### src/rtl/tri_bbox_scanner_pkg.sv
// tri_bbox_scanner_pkg: shared graphics types, the edge function and bbox helpers
package tri_bbox_scanner_pkg;

   typedef struct packed {
      logic signed [31:0] x;
      logic signed [31:0] y;
   } int_point;

   typedef struct packed {
      int_point a;
      int_point b;
      int_point c;
   } int_triangle;

   // Signed area term of p against edge a->b; >= 0 means p is on the inner side for CCW triangles.
   function automatic logic signed [63:0] edge_fn(input int_point a, input int_point b, input int_point p);
      logic signed [63:0] dx_ab, dy_ab, dx_ap, dy_ap;
      dx_ab = 64'(b.x) - 64'(a.x);
      dy_ab = 64'(b.y) - 64'(a.y);
      dx_ap = 64'(p.x) - 64'(a.x);
      dy_ap = 64'(p.y) - 64'(a.y);
      return dx_ab * dy_ap - dy_ab * dx_ap;
   endfunction

   function automatic logic signed [31:0] min3(input logic signed [31:0] a, input logic signed [31:0] b,
                                               input logic signed [31:0] c);
      logic signed [31:0] m;
      m = (a < b) ? a : b;
      return (m < c) ? m : c;
   endfunction

   function automatic logic signed [31:0] max3(input logic signed [31:0] a, input logic signed [31:0] b,
                                               input logic signed [31:0] c);
      logic signed [31:0] m;
      m = (a > b) ? a : b;
      return (m > c) ? m : c;
   endfunction

   // Clamp a signed coordinate into 0..hi.
   function automatic logic signed [31:0] clamp(input logic signed [31:0] v, input int hi);
      return (v < 0) ? 32'sd0 : (v > hi) ? 32'(hi) : v;
   endfunction

endpackage

### src/rtl/tri_bbox_scanner.sv
// tri_bbox_scanner: walks a triangle's screen-clamped bounding box in raster order and emits covered pixels
module tri_bbox_scanner
   import tri_bbox_scanner_pkg::*;
#(
   parameter int SCREEN_W = 640,
   parameter int SCREEN_H = 480
) (
   input  logic                        clk,
   input  logic                        rst_n,
   input  logic                        tri_valid,
   output logic                        tri_ready,
   input  int_triangle                 tri_in,
   output int_triangle                 test_tri,
   output int_point                    test_point,
   input  logic                        point_in_tri,
   output logic                        pix_valid,
   input  logic                        pix_ready,
   output logic [$clog2(SCREEN_W)-1:0] pix_x,
   output logic [$clog2(SCREEN_H)-1:0] pix_y,
   output logic                        done
);

   localparam int XW = $clog2(SCREEN_W);
   localparam int YW = $clog2(SCREEN_H);

   typedef enum logic [1:0] {IDLE, SETUP, SCAN, DONE} state_t;

   state_t             state, state_nx;
   logic signed [31:0] raw_min_x, raw_max_x, raw_min_y, raw_max_y;
   logic [XW-1:0]      clp_min_x, clp_max_x, min_x, max_x, cur_x;
   logic [YW-1:0]      clp_min_y, clp_max_y, max_y, cur_y;
   logic               off_screen, adv, last_pt;

   // Bounding box of the captured triangle, raw for the off-screen test and clamped for scanning
   always_comb begin
      raw_min_x  = min3(test_tri.a.x, test_tri.b.x, test_tri.c.x);
      raw_max_x  = max3(test_tri.a.x, test_tri.b.x, test_tri.c.x);
      raw_min_y  = min3(test_tri.a.y, test_tri.b.y, test_tri.c.y);
      raw_max_y  = max3(test_tri.a.y, test_tri.b.y, test_tri.c.y);
      clp_min_x  = XW'(clamp(raw_min_x, SCREEN_W - 1));
      clp_max_x  = XW'(clamp(raw_max_x, SCREEN_W - 1));
      clp_min_y  = YW'(clamp(raw_min_y, SCREEN_H - 1));
      clp_max_y  = YW'(clamp(raw_max_y, SCREEN_H - 1));
      off_screen = raw_max_x < 0 || raw_max_y < 0 || raw_min_x > SCREEN_W - 1 || raw_min_y > SCREEN_H - 1;
   end

   // Next-state logic; a candidate advances unless a covered pixel is being stalled
   always_comb begin
      state_nx = state;
      adv      = state == SCAN && (!point_in_tri || pix_ready);
      last_pt  = cur_x == max_x && cur_y == max_y;
      case (state)
         IDLE:    state_nx = tri_valid ? SETUP : IDLE;
         SETUP:   state_nx = off_screen ? DONE : SCAN;
         SCAN:    state_nx = (adv && last_pt) ? DONE : SCAN;
         default: state_nx = IDLE;
      endcase
   end

   // State register; reset aborts any triangle in flight
   always_ff @(posedge clk or negedge rst_n) begin
      if (!rst_n) state <= IDLE;
      else        state <= state_nx;
   end

   // Triangle capture, bbox latch and raster walk of the candidate point
   always_ff @(posedge clk or negedge rst_n) begin
      if (!rst_n) begin
         test_tri <= '0;
         min_x    <= '0;
         max_x    <= '0;
         max_y    <= '0;
         cur_x    <= '0;
         cur_y    <= '0;
      end else begin
         if (state == IDLE && tri_valid) test_tri <= tri_in;
         if (state == SETUP) begin
            min_x <= clp_min_x;
            max_x <= clp_max_x;
            max_y <= clp_max_y;
            cur_x <= clp_min_x;
            cur_y <= clp_min_y;
         end else if (adv && !last_pt) begin
            cur_x <= (cur_x == max_x) ? min_x : cur_x + 1'b1;
            cur_y <= (cur_x == max_x) ? cur_y + 1'b1 : cur_y;
         end
      end
   end

   assign tri_ready  = state == IDLE;
   assign pix_valid  = state == SCAN && point_in_tri;
   assign done       = state == DONE;
   assign pix_x      = cur_x;
   assign pix_y      = cur_y;
   assign test_point = '{x: {{(32 - XW){1'b0}}, cur_x}, y: {{(32 - YW){1'b0}}, cur_y}};

endmodule

### config.mk
export PLATFORM = ihp-sg13g2
export DESIGN_NAME = tri_bbox_scanner
export DESIGN_NICKNAME = d
export VERILOG_FILES = /design/src/rtl/tri_bbox_scanner_pkg.sv /design/src/rtl/tri_bbox_scanner.sv
export SDC_FILE = /design/constraint.sdc
export NUM_CORES = 1
export LEC_CHECK = 0
export ABC_CLOCK_PERIOD_IN_PS = 2800
export BUFFER_PORTS_ARGS = -buffer_cell sg13g2_buf_2
export CORE_MARGIN = 20
export CORE_UTILIZATION = 52
export DETAILED_ROUTE_END_ITERATION = 8
export PLACE_DENSITY = 0.8
export SETUP_SLACK_MARGIN = 0.1
export SLEW_MARGIN = 5
export SYNTH_ARGS = -nofsm -noshare
export SYNTH_HDL_FRONTEND = slang
export SYNTH_SLANG_ARGS = --single-unit
### constraint.sdc
create_clock -name clk -period 2.8 [get_ports clk]
set_input_delay 0.28 -clock clk [delete_from_list [all_inputs] [get_ports clk]]
set_output_delay 0.28 -clock clk [all_outputs]
set_load 0.01 [all_outputs]
; ---- Yosys cells after proc, flatten, opt, wreduce, memory -nomap -nowiden
; Cells that the tools add are included.
; Widths: inputs -> output; s select.
[classes]
muxes = 26
n_reduce_logical = 16
n_eq_ne = 5
n_addsub = 2
n_lt_le_gt_ge = 16
[op_table]
columns = operator, count
row1 = $mux 32, 8
row2 = $gt 32x32->1, 4
row3 = $lt 32x1->1 const B, 4
row4 = $lt 32x32->1, 4
row5 = $mux 10, 7
row6 = $gt 32x10->1 const B, 2
row7 = $gt 32x11->1 const B, 2
row8 = $mux 9, 7
row9 = $add 10x1->10 const B, 1
row10 = $eq 10x10->1, 1
row11 = $add 9x1->9 const B, 1
row12 = $eq 9x9->1, 1
row13 = $logic_and 1x1->1, 6
row14 = $pmux 2 s3, 1
row15 = $eq 2x2->1 const B, 2
row16 = $logic_or 1x1->1, 4
row17 = $reduce_bool 2->1, 2
row18 = $mux 1, 3
row19 = $eq 2x1->1 const B, 1
row20 = $logic_not 1->1, 2
row21 = $logic_not 2->1, 1
row22 = $reduce_and 2->1, 1
[totals]
out_inout_bits = 278
register_bits = 242

; ---- Logic depth before layout (Yosys ltp)
; Gate-level depths: netlist (run 1).
[depth]
ltp_word = 10
depth_mapped = 26

; ---- Worst setup path before layout (run 1)
; No wires, ideal clock.
[synth_timing]
path_kind = register to register
from = register test_tri[124] (netlist bit)
to = register cur_x[7], in the netlist pix_x[7]
setup_slack_ns = -0.120
path_stages_with_launch = 25
t_arrival_ns = 2.800
path_cell_list = dfrbpq_1 buf_4 xor2_1 nor4_2 nand4_1 buf_4 nor4_2 o21ai_1 buf_4 buf_16 a21o_1 buf_2 nand2_1 buf_4 buf_4 mux2_1 a221oi_1 nand4_1 nor3_1 and2_1 a221oi_1 buf_4 nor2_2 mux2_1 or2_1
[synth_via]
elab_chain_cells = 8
elab_cells_between_ends = 9
classes_between = 4 x order compare / 5 x mux
[synth_lines]
columns = element, line_no
row1 = from (decl), tri_bbox_scanner.sv:13  ; output int_triangle test_tri,
row2 = from (signal assigned), tri_bbox_scanner.sv:76  ; if (state == IDLE && tri_valid) test_tri <= tri_in;
row3 = $lt 32x32->1, tri_bbox_scanner_pkg.sv:28  ; m = (a < b) ? a : b;
row4 = $mux 32 *, tri_bbox_scanner_pkg.sv:28
row5 = $lt 32x32->1, tri_bbox_scanner_pkg.sv:29  ; return (m < c) ? m : c;
row6 = $mux 32 *, tri_bbox_scanner_pkg.sv:29
row7 = $gt 32x11->1, tri_bbox_scanner_pkg.sv:41  ; return (v < 0) ? 32'sd0 : (v > hi) ? 32'(hi) : v;
row8 = $mux 10, tri_bbox_scanner_pkg.sv:41
row9 = $mux 10 *, tri_bbox_scanner_pkg.sv:41
row10 = $mux 10 *, tri_bbox_scanner.sv:77  ; if (state == SETUP) begin
row11 = to (signal assigned), tri_bbox_scanner.sv:81  ; cur_x <= clp_min_x;
row12 = to (signal assigned), tri_bbox_scanner.sv:84  ; cur_x <= (cur_x == max_x) ? min_x : cur_x + 1'b1;
row13 = to (decl), tri_bbox_scanner.sv:30  ; logic [XW-1:0] clp_min_x, clp_max_x, min_x, max_x, cur_x;
; Every way passes the cells marked *; elsewhere a longest branch is shown, timed or not.
; A chain may end at the register's enable or synchronous reset.

; ---- Worst setup path in the final report (run 1)
[layout_timing]
from = register test_tri[141] (netlist bit)
to = register max_y[4]
[layout_via]
elab_chain_cells = 7
elab_cells_between_ends = 8
classes_between = 4 x order compare / 4 x mux
[layout_lines]
columns = element, line_no
row1 = $gt 32x32->1, tri_bbox_scanner_pkg.sv:35  ; m = (a > b) ? a : b;
row2 = $mux 32 *, tri_bbox_scanner_pkg.sv:35
row3 = $gt 32x32->1, tri_bbox_scanner_pkg.sv:36  ; return (m > c) ? m : c;
row4 = $mux 32 *, tri_bbox_scanner_pkg.sv:36
row5 = $gt 32x10->1, tri_bbox_scanner_pkg.sv:41
row6 = $mux 9, tri_bbox_scanner_pkg.sv:41
row7 = $mux 9 *, tri_bbox_scanner_pkg.sv:41
row8 = to (signal assigned), tri_bbox_scanner.sv:80  ; max_y <= clp_max_y;
row9 = to (decl), tri_bbox_scanner.sv:31  ; logic [YW-1:0] clp_min_y, clp_max_y, max_y, cur_y;
; Marks and branches as above.

==> flow_summary.json, run 1 <==
{
  "slew_headroom_pct": 80.85,
  "holdPathStages": 3,
  "ant_nets": 0,
  "first_global_vias": 22350,
  "r2r-end": "max_y[4]$_DFFE_PN0P_",
  "synth_area_leaders": "dfrbpq_1, mux2_1, o21ai_1, buf_1, nand2_1",
  "cts_tree": "done",
  "drive_gt1_share_pct": 19.73,
  "drc": 0,
  "rrSetupSlack_ns": -0.58,
  "drt-total-wl_um": 118200,
  "n_tap_cell": 0,
  "skew_ns": 0.02268,
  "clk_pin_slew_ns": 0.03,
  "setup_violations": 49,
  "clock_latency_ns": 0.32,
  "cts_sinks": 242,
  "antenna_found_initial": 0,
  "root_buffer": "buf_8",
  "r2r-start": "test_tri[141]$_DFFE_PN0P_",
  "max_freq_mhz": 296.3,
  "setup_slack_ns": -0.5755,
  "yosysUniqueCellTypes": 41,
  "worstSetupPathType": "flop to flop",
  "synth_top_area_cell": "dfrbpq_1",
  "die-area_um2": 92020,
  "drv_fanout": 0,
  "end_kind": "flop",
  "ioPinCount": 475,
  "fin_cells": 3584,
  "hold_class": "input pin to flop",
  "cap_violations": 0,
  "initial_core_util_pct": 53.34,
  "finalWeightedCongestion": 0.6220,
  "cp_max_fo": 7,
  "clk_path_buf_depth": 3,
  "yosysSeqAreaShare_pct": 32.88,
  "start_kind": "flop",
  "min-delay-start": "tri_in[15]",
  "antenna_cells": 0,
  "syn_inst": 2657,
  "syn_area_um2": 36060,
  "hold_viol": 0,
  "yosys_warnings": 1,
  "grt_max_degree": 9,
  "cp.arrival_ns": 3.54,
  "critPathLaunch": "test_tri[141]$_DFFE_PN0P_",
  "status": "finished with violations",
  "r2r_cells": 21,
  "worst_slew_pin_slew_ns": 0.4802,
  "cts_hold_buf": 0,
  "grt-ovfl-total": 0,
  "synth_top_area_share_pct": 32.88,
  "grt_use_total_pct": 15.88,
  "die_y_um": 303.3,
  "grt_pass1_wl_um": 170200,
  "fin_crit_ns": 3.376,
  "synth.avg_cell_area_um2": 13.57,
  "synth_ff_type": "dfrbpq_1",
  "holdPathEnd": "test_tri[15]$_DFFE_PN0P_",
  "finalMaxSlewViolations": 0,
  "nNetsFinal": 3781,
  "die_x_um": 303.3,
  "vias_per_cell": 6.808,
  "drt-initial-drc-count": 2596,
  "numPortBuffers": 429,
  "routed-via-count": 24400,
  "wire_per_inst_um": 32.99,
  "dr.pass1.iters": 5,
  "cts-buffers-inserted": 40,
  "ys_seq_elements": 242,
  "dp_slack_ns": -0.4978,
  "post-dp-hpwl_um": 96560,
  "violations": "setup timing",
  "htreeDepth": 3,
  "whs_ns": 0.1216,
  "dpl.cell_count": 3463,
  "required_ns": 2.96,
  "coreArea_um2": 67610,
  "rsz0062_at_grt": "yes",
  "fin_crit_sh_pct": 120.6,
  "rows": 68,
  "syn_to_final_growth_pct": 25.60
}
critical path: stages, from the launching register on:
cell      delay, ns
dfrbpq_1       0.18
buf_2          0.08
a22oi_1        0.16
nand4_1        0.28
nor4_2         0.21
a221oi_1       0.14
o21ai_1        0.14
buf_1          0.11
o21ai_1        0.10
buf_8          0.12
buf_1          0.08
mux2_1         0.15
a22oi_1        0.16
nand4_1        0.17
buf_2          0.13
or4_1          0.23
or3_1          0.16
mux2_1         0.13
and3_2         0.16
buf_8          0.11
and2_1         0.10
nor4_2         0.16
synth_stat cells, types with 16 or more instances:
master and count:
nor4_1 61, a221oi_1 49, dfrbpq_1 242, a21oi_1 111
a22oi_1 73, nand2b_1 54, and3_1 16, nor2b_1 54
nand3_1 84, nor3_1 54, mux2_1 193, buf_8 16
nor2_1 150, inv_1 154, and2_1 32, and4_1 20
xnor2_1 43, o21ai_1 349, or2_1 27, buf_1 286
nand2_1 273, xor2_1 54, nand4_1 52, buf_2 64
a21o_1 28, buf_4 42
flip-flops by register name (all words and copies together) (netlist names):
name / cells
min_x: 10
max_x: 10
max_y: 9
test_tri: 192
pix_y: 9
state: 2
pix_x: 10
per-stage QoR:
stage	utilization (%)	setup TNS, ns	area, um^2
after CTS	66.03	-11.87	44640
final	67.00	-20.61	45300
after global routing	67.00	-27.31	45300
after floorplan	-	-0.1336	36800
after global placement	62.61	-14.84	42330
after detailed placement	62.61	-20.76	42330
per-layer routing:
metal | track usage [%] | up-vias | wire (um) | part of all wire (%)
Metal1 | - | 11040 | - | -
Metal2 | 39.48 | 11170 | 53630 | 45
Metal3 | 23.34 | 2062 | 47970 | 41
Metal4 | 2.590 | 123 | 15860 | 13
Metal5 | 0.04433 | - | 765 | 0.65
layout by cell type, fill, tap and decap left out, types with 18 or more instances in the layout:
cell type	n
dfrbpq_2	29
xor2_1	54
and2_1	32
dfrbpq_1	213
nand2_1	267
a21oi_2	18
nor3_2	18
nor2b_1	53
nor4_2	28
nand4_1	52
nor2_1	148
buf_16	35
a21oi_1	97
buf_8	35
or2_1	27
buf_2	507
nor4_1	43
a21o_1	26
nand3_1	84
and4_1	19
nand2b_1	53
buf_1	711
a221oi_1	49
tielo	45
xnor2_1	43
o21ai_1	349
mux2_1	190
a22oi_1	73
nor3_1	42
inv_1	152
worst max-delay path by stage:
stage,cells past startpoint,endpoint,slack [ns]
finish,21,max_y[4]$_DFFE_PN0P_,-0.58
CTS,21,pix_y[2]$_DFFE_PN0P_,-0.33
detailed placement,20,max_y[2]$_DFFE_PN0P_,-0.50
global route,21,max_y[4]$_DFFE_PN0P_,-0.70
global placement,22,max_x[8]$_DFFE_PN0P_,-0.36
floorplan,25,max_x[1]$_DFFE_PN0P_,-0.04
layout make-up:
cell class / count / area (um^2)
Clock buffer: 42 / 1709
Fill cell: 3306 / 22320
Inverter: 158 / 885.4
Multi-Input combinational cell: 1844 / 19900
Sequential cell: 242 / 11910
Tie cell: 45 / 326.6
Timing Repair Buffer: 1253 / 10570
cells by family after synthesis:
group	synth area share (%)
buffers and inverters	13.05
muxes	9.766
DFF	32.88
other	0.02013
and+or+nand+nor	23.49
AOI/OAI and AO/OA	16.89
xor gates and xnor gates	3.905
timing repair:
item                                    CTS  global route
endpoints found under the setup margin   49            49
resized for setup                        48            58
pin swaps                                59            70
gates cloned                              0             0
setup buffers                            45            34
hold endpoints to repair                  0             0
Power of run 1 is left out: the tool's default activity adds up to more than one toggle a clock period on the data nets, which glitch-free logic cannot reach.
==> run 2, diff against run 1 <==
ABC_CLOCK_PERIOD_IN_PS = 3450   (was 2800)
CORE_UTILIZATION = 57   (was 52)
PLACE_DENSITY = 0.83   (was 0.8)
clock period = 3.45 ns   (was 2.8 ns; I/O delays follow)
==> run 2 against run 1 <==
  * The run still ends with setup timing unresolved
  * Critical path depth unchanged
  * Clock skew down 0.0028 ns
  * Register-to-register slack better by 0.56 ns
  * Largest cell class unchanged
  * Die area down 7.6%
  * Final cell count down 13%
  * Highest routed layer unchanged
  * Setup slack better by 0.56 ns
==> flow_summary.json, run 2 (synthesis gave the netlist of run 1 again) <==
{
  "grtUsagemetal2_pct": 40.63,
  "ioPinCount": 475,
  "cts_tree": "done",
  "fin_cells": 3107,
  "regMostFlops": "test_tri",
  "min-delay-start": "tri_in[98]",
  "antenna_cells": 0,
  "drc": 0,
  "status": "finished with violations",
  "slew_headroom_pct": 81.14,
  "hold_class": "input pin to flop",
  "die-area_um2": 84990,
  "initial_core_util_pct": 58.47,
  "dp_slack_ns": -0.04932,
  "drv_fanout": 0,
  "holdPathStages": 3,
  "antenna_found_initial": 0,
  "n_tap_cell": 0,
  "path_cells": "xor2_1 > nor4_2 > nand4_1 > buf_2 > buf_1 > nor3_2 > a22oi_1 > a221oi_1 > buf_2 > nor2_2 > nor3_1 > or4_1 > and4_1 > nand4_1 > buf_2 > a21oi_2 > nor3_2 > nor3_2 > buf_2 > mux2_1 > o21ai_1",
  "required_ns": 3.61,
  "drt-initial-drc-count": 2496,
  "htreeDepth": 3,
  "clk_pin_slew_ns": 0.03,
  "crit_top_cell": "buf_2",
  "clk_path_buf_depth": 3,
  "cts_sinks": 242,
  "metal4_usage_pct": 3.435,
  "finalWeightedCongestion": 0.6275,
  "worst_slew_pin_slew_ns": 0.4729,
  "numPortBuffers": 429,
  "hold_viol": 0,
  "finalMaxSlewViolations": 0,
  "coreArea_um2": 61680,
  "drive_gt1_share_pct": 19.99,
  "cts-buffers-inserted": 40,
  "grt-busiest-layer": "Metal2",
  "post-dp-hpwl_um": 92090,
  "drt-total-wl_um": 112600,
  "nNetsFinal": 3304,
  "grt_max_degree": 9,
  "holdPathEnd": "test_tri[98]$_DFFE_PN0P_",
  "routed-via-count": 22500,
  "fin_crit_ns": 3.468,
  "dpl.cell_count": 3016,
  "rows": 65,
  "setup_slack_ns": -0.01764,
  "grt_use_total_pct": 16.39,
  "final_cell_mix": "buf_2, o21ai_1, buf_1, nand2_1, dfrbpq_1",
  "cp_slowest_cell": "dfrbpq_2",
  "clock_latency_ns": 0.30,
  "largest_reg_flops": 192,
  "max_freq_mhz": 288.4,
  "rsz0062_at_grt": "yes",
  "root_buffer": "buf_8",
  "cp.arrival_ns": 3.63,
  "r2r-start": "test_tri[184]$_DFFE_PN0P_",
  "first_global_vias": 20570,
  "worstSetupPathType": "flop to flop",
  "wire_per_inst_um": 36.25,
  "grt_use_metal3_pct": 23.59,
  "cap_violations": 0,
  "vias_per_cell": 7.242,
  "dr.pass1.iters": 5,
  "setup_violations": 6,
  "grt-ovfl-total": 0,
  "die_x_um": 291.5,
  "violations": "setup timing",
  "die_y_um": 291.5,
  "end_kind": "flop",
  "rrSetupSlack_ns": -0.02,
  "grt_pass1_wl_um": 160700,
  "cp_max_fo": 8,
  "nFillCells": 3045,
  "start_kind": "flop",
  "r2r_cells": 21,
  "skew_ns": 0.01990,
  "r2r-end": "max_x[7]$_DFFE_PN0P_",
  "cts_hold_buf": 0,
  "ant_nets": 0,
  "final_common_cell": "buf_2",
  "fin_crit_sh_pct": 100.5,
  "syn_to_final_growth_pct": 14.22,
  "cpPeakStageDelay_ns": 0.21
}
[run 2: area by class of cell]
cell class                      instances  area [um^2]  area share [%]
Clock buffer                           42         1709           4.149
Inverter                              158        885.4           2.150
Multi-Input combinational cell       1844        19670           47.74
Sequential cell                       242        11910           28.90
Tie cell                               45        326.6          0.7929
Timing Repair Buffer                  776         6697           16.26
[run 2: what timing repair did]
item | in CTS | in global routing
endpoints found under the setup margin | 27 | 49
pin swaps | 3 | 56
setup buffers | 3 | 46
gates resized for setup | 9 | 96
[run 2: worst max-delay path by stage]
stage | startpoint | end | slack [ns] | cells past startpoint
6_report | test_tri[184]$_DFFE_PN0P_ | max_x[7]$_DFFE_PN0P_ | -0.02 | 21
3_3_place_gp | test_tri[139]$_DFFE_PN0P_ | pix_y[0]$_DFFE_PN0P_ | 0.12 | 19
3_5_place_dp | test_tri[133]$_DFFE_PN0P_ | pix_y[3]$_DFFE_PN0P_ | -0.05 | 18
4_1_cts | test_tri[188]$_DFFE_PN0P_ | max_x[7]$_DFFE_PN0P_ | 0.10 | 22
5_1_grt | test_tri[125]$_DFFE_PN0P_ | max_x[7]$_DFFE_PN0P_ | -0.07 | 21
2_1_floorplan | test_tri[124]$_DFFE_PN0P_ | pix_x[7]$_DFFE_PN0P_ | 0.53 | 24
[run 2: per-stage QoR]
step | hold WS (ns) | area [um^2] | TNS (ns) | util, %
after CTS | 0.1658 | 40470 | 0 | 65.61
after floorplan | 0.2626 | 36380 | 0 | -
after detailed placement | 0.2778 | 38710 | -0.3245 | 62.76
after global placement | 0.2759 | 38710 | 0 | 62.76
after global routing | 0.1547 | 41190 | -0.7688 | 66.78
final | 0.1978 | 41190 | -0.04497 | 66.78
[run 2: critical path: cells and delay by family (launching register included)]
kind	cells	cell delay (ns)
compound gates	4	0.58
xor+xnor	1	0.12
buf+inv	5	0.69
flops	1	0.21
mux	1	0.17
simple gates	10	1.55
[run 2: routing by layer]
| metal | part of all wire (%) | wire length, um |
|---|---|---|
| Metal2 | 45 | 50720 |
| Metal3 | 40 | 45210 |
| Metal4 | 14 | 15920 |
| Metal5 | 0.70 | 789 |
Power of run 2 is left out for the same reason.
==> run 3, diff against run 2 <==
GPL_TIMING_DRIVEN = 0   (was default)
==> run 3 against run 2 <==
  * Clock-buffer cell count stayed put
  * Cell area grew 12%
  * Sequential cell count stayed put
  * Critical path type unchanged
  * Global-route usage up 2.2 points
  * First-iteration DRC count rose by 20%
  * Fmax shrank 2.9%
  * Die area is the same
  * Non-clock buffer count is 378 higher
  * Highest routed layer unchanged
  * The run still ends with setup timing unresolved
  * Clock skew is 0.0047 ns lower
  * Routed wire length increased by 14%
  * Setup slack worse by 0.10 ns
==> flow_summary.json, run 3 (synthesis gave the netlist of run 1 again) <==
{
  "rows": 65,
  "r2r-start": "test_tri[188]$_DFFE_PN0P_",
  "max_freq_mhz": 280.0,
  "worst_slew_pin_slew_ns": 0.4510,
  "final_cell_mix": "buf_2, buf_1, o21ai_1, nand2_1, dfrbpq_1",
  "grt_pass1_wl_um": 179400,
  "cts_sinks": 242,
  "wl_metal2_um": 55250,
  "nNetsFinal": 3682,
  "drive_gt1_share_pct": 22.90,
  "crit_top_cell": "buf_8",
  "drc": 0,
  "worstSetupPathType": "flop to flop",
  "nFillCells": 2722,
  "cp.arrival_ns": 3.75,
  "holdPathEnd": "test_tri[113]$_DFFE_PN0P_",
  "drv_fanout": 0,
  "crit_family": "buffers and inverters",
  "ant_nets": 0,
  "hold_viol": 0,
  "clk_path_buf_depth": 3,
  "syn_to_final_growth_pct": 28.28,
  "violations": "setup timing",
  "status": "finished with violations",
  "vias_per_cell": 7.184,
  "min-delay-start": "tri_in[113]",
  "cp_max_fo": 8,
  "drt-initial-drc-count": 2992,
  "largest_reg_flops": 192,
  "grt-ovfl-total": 0,
  "clock_latency_ns": 0.31,
  "cap_violations": 0,
  "regMostFlops": "test_tri",
  "antenna_cells": 0,
  "routed-via-count": 25040,
  "wire_per_inst_um": 36.82,
  "cpPeakStageDelay_ns": 0.19,
  "cts_hold_buf": 0,
  "final_common_cell": "buf_2",
  "cts_tree": "done",
  "n_tap_cell": 0,
  "required_ns": 3.63,
  "end_kind": "flop",
  "die_y_um": 291.5,
  "hold_class": "input pin to flop",
  "antenna_found_initial": 0,
  "drt-total-wl_um": 128300,
  "root_buffer": "buf_8",
  "final_util_pct": 75.00,
  "metal3_length_um": 50660,
  "rrSetupSlack_ns": -0.12,
  "r2r-end": "max_x[1]$_DFFE_PN0P_",
  "initial_core_util_pct": 58.47,
  "first_global_vias": 22290,
  "fin_crit_ns": 3.572,
  "fin_crit_sh_pct": 103.5,
  "die-area_um2": 84990,
  "start_kind": "flop",
  "coreArea_um2": 61680,
  "cp.buffers_inverters": 16,
  "die_x_um": 291.5,
  "numPortBuffers": 429,
  "finalWeightedCongestion": 0.6167,
  "skew_ns": 0.01522,
  "wl_metal4_um": 20290,
  "setup_slack_ns": -0.1217,
  "clk_pin_slew_ns": 0.03,
  "finalMaxSlewViolations": 0,
  "rsz0062_at_grt": "yes",
  "r2r_cells": 32,
  "dr.pass1.iters": 5,
  "htreeDepth": 3,
  "holdPathStages": 3,
  "ioPinCount": 475,
  "setup_violations": 32,
  "cp_slowest_cell": "a221oi_1",
  "cts-buffers-inserted": 40,
  "grt_use_total_pct": 18.63,
  "grt_max_degree": 9,
  "slew_headroom_pct": 82.01,
  "post-dp-hpwl_um": 101900
}
[run 3: worst max-delay path by stage]
stage / startpoint / cells after the start / slack (ns) / to
3_3_place_gp: rst_n / 1 / -0.14 / test_tri[191]$_DFFE_PN0P_
4_1_cts: test_tri[182]$_DFFE_PN0P_ / 30 / 0.02 / max_x[1]$_DFFE_PN0P_
6_report: test_tri[188]$_DFFE_PN0P_ / 32 / -0.12 / max_x[1]$_DFFE_PN0P_
3_5_place_dp: test_tri[182]$_DFFE_PN0P_ / 29 / -1.20 / max_x[5]$_DFFE_PN0P_
2_1_floorplan: test_tri[124]$_DFFE_PN0P_ / 24 / 0.53 / pix_x[7]$_DFFE_PN0P_
5_1_grt: test_tri[191]$_DFFE_PN0P_ / 33 / -0.27 / max_x[5]$_DFFE_PN0P_
[run 3: worst reg2reg max path, delay by kind of cell (launching register included)]
family          cells  stage delay (ns)
mux                 1             0.17
flops               1             0.17
xor+xnor            1             0.11
compound gates      5             0.56
buf+inv            16             1.41
simple gates        9             1.04
[run 3: layer usage]
layer   track usage, %  share of wire (%)
Metal5          0.4887                1.6
Metal4           3.991                 16
Metal3           27.02                 39
Metal2           45.31                 43
[run 3: repair_timing]
action	4_1_cts	5_1_grt
endpoints found under the hold margin	0	0
pin swaps	68	90
gates resized for setup	174	126
endpoints found under the setup margin	49	49
setup buffers	81	86
[run 3: stage by stage]
| stage | setup TNS, ns | area (um^2) | hold slack [ns] | cells | worst slack, ns |
|---|---|---|---|---|---|
| final | -1.776 | 46260 | 0.2007 | 3485 | -0.1217 |
| after floorplan | 0 | 36380 | 0.2626 | 2701 | 0.5304 |
| after detailed placement | -30.77 | 41330 | 0.2896 | 3276 | -1.202 |
| after global placement | -8.384 | 40270 | 0.2768 | 3130 | -0.1362 |
| after global routing | -7.074 | 46260 | 0.1753 | 3485 | -0.2707 |
| after CTS | 0 | 44820 | 0.1649 | 3399 | 0.02448 |
[run 3: area by class of cell]
| cell class | count | area, um^2 | share of cell area, % |
|---|---|---|---|
| Tie cell | 45 | 326.6 | 0.7060 |
| Sequential cell | 242 | 11890 | 25.70 |
| Clock buffer | 42 | 1709 | 3.695 |
| Buffer | 412 | 4356 | 9.417 |
| Inverter | 158 | 887.2 | 1.918 |
| Multi-Input combinational cell | 1844 | 19830 | 42.87 |
| Timing Repair Buffer | 742 | 7261 | 15.70 |
Power of run 3 is left out for the same reason.
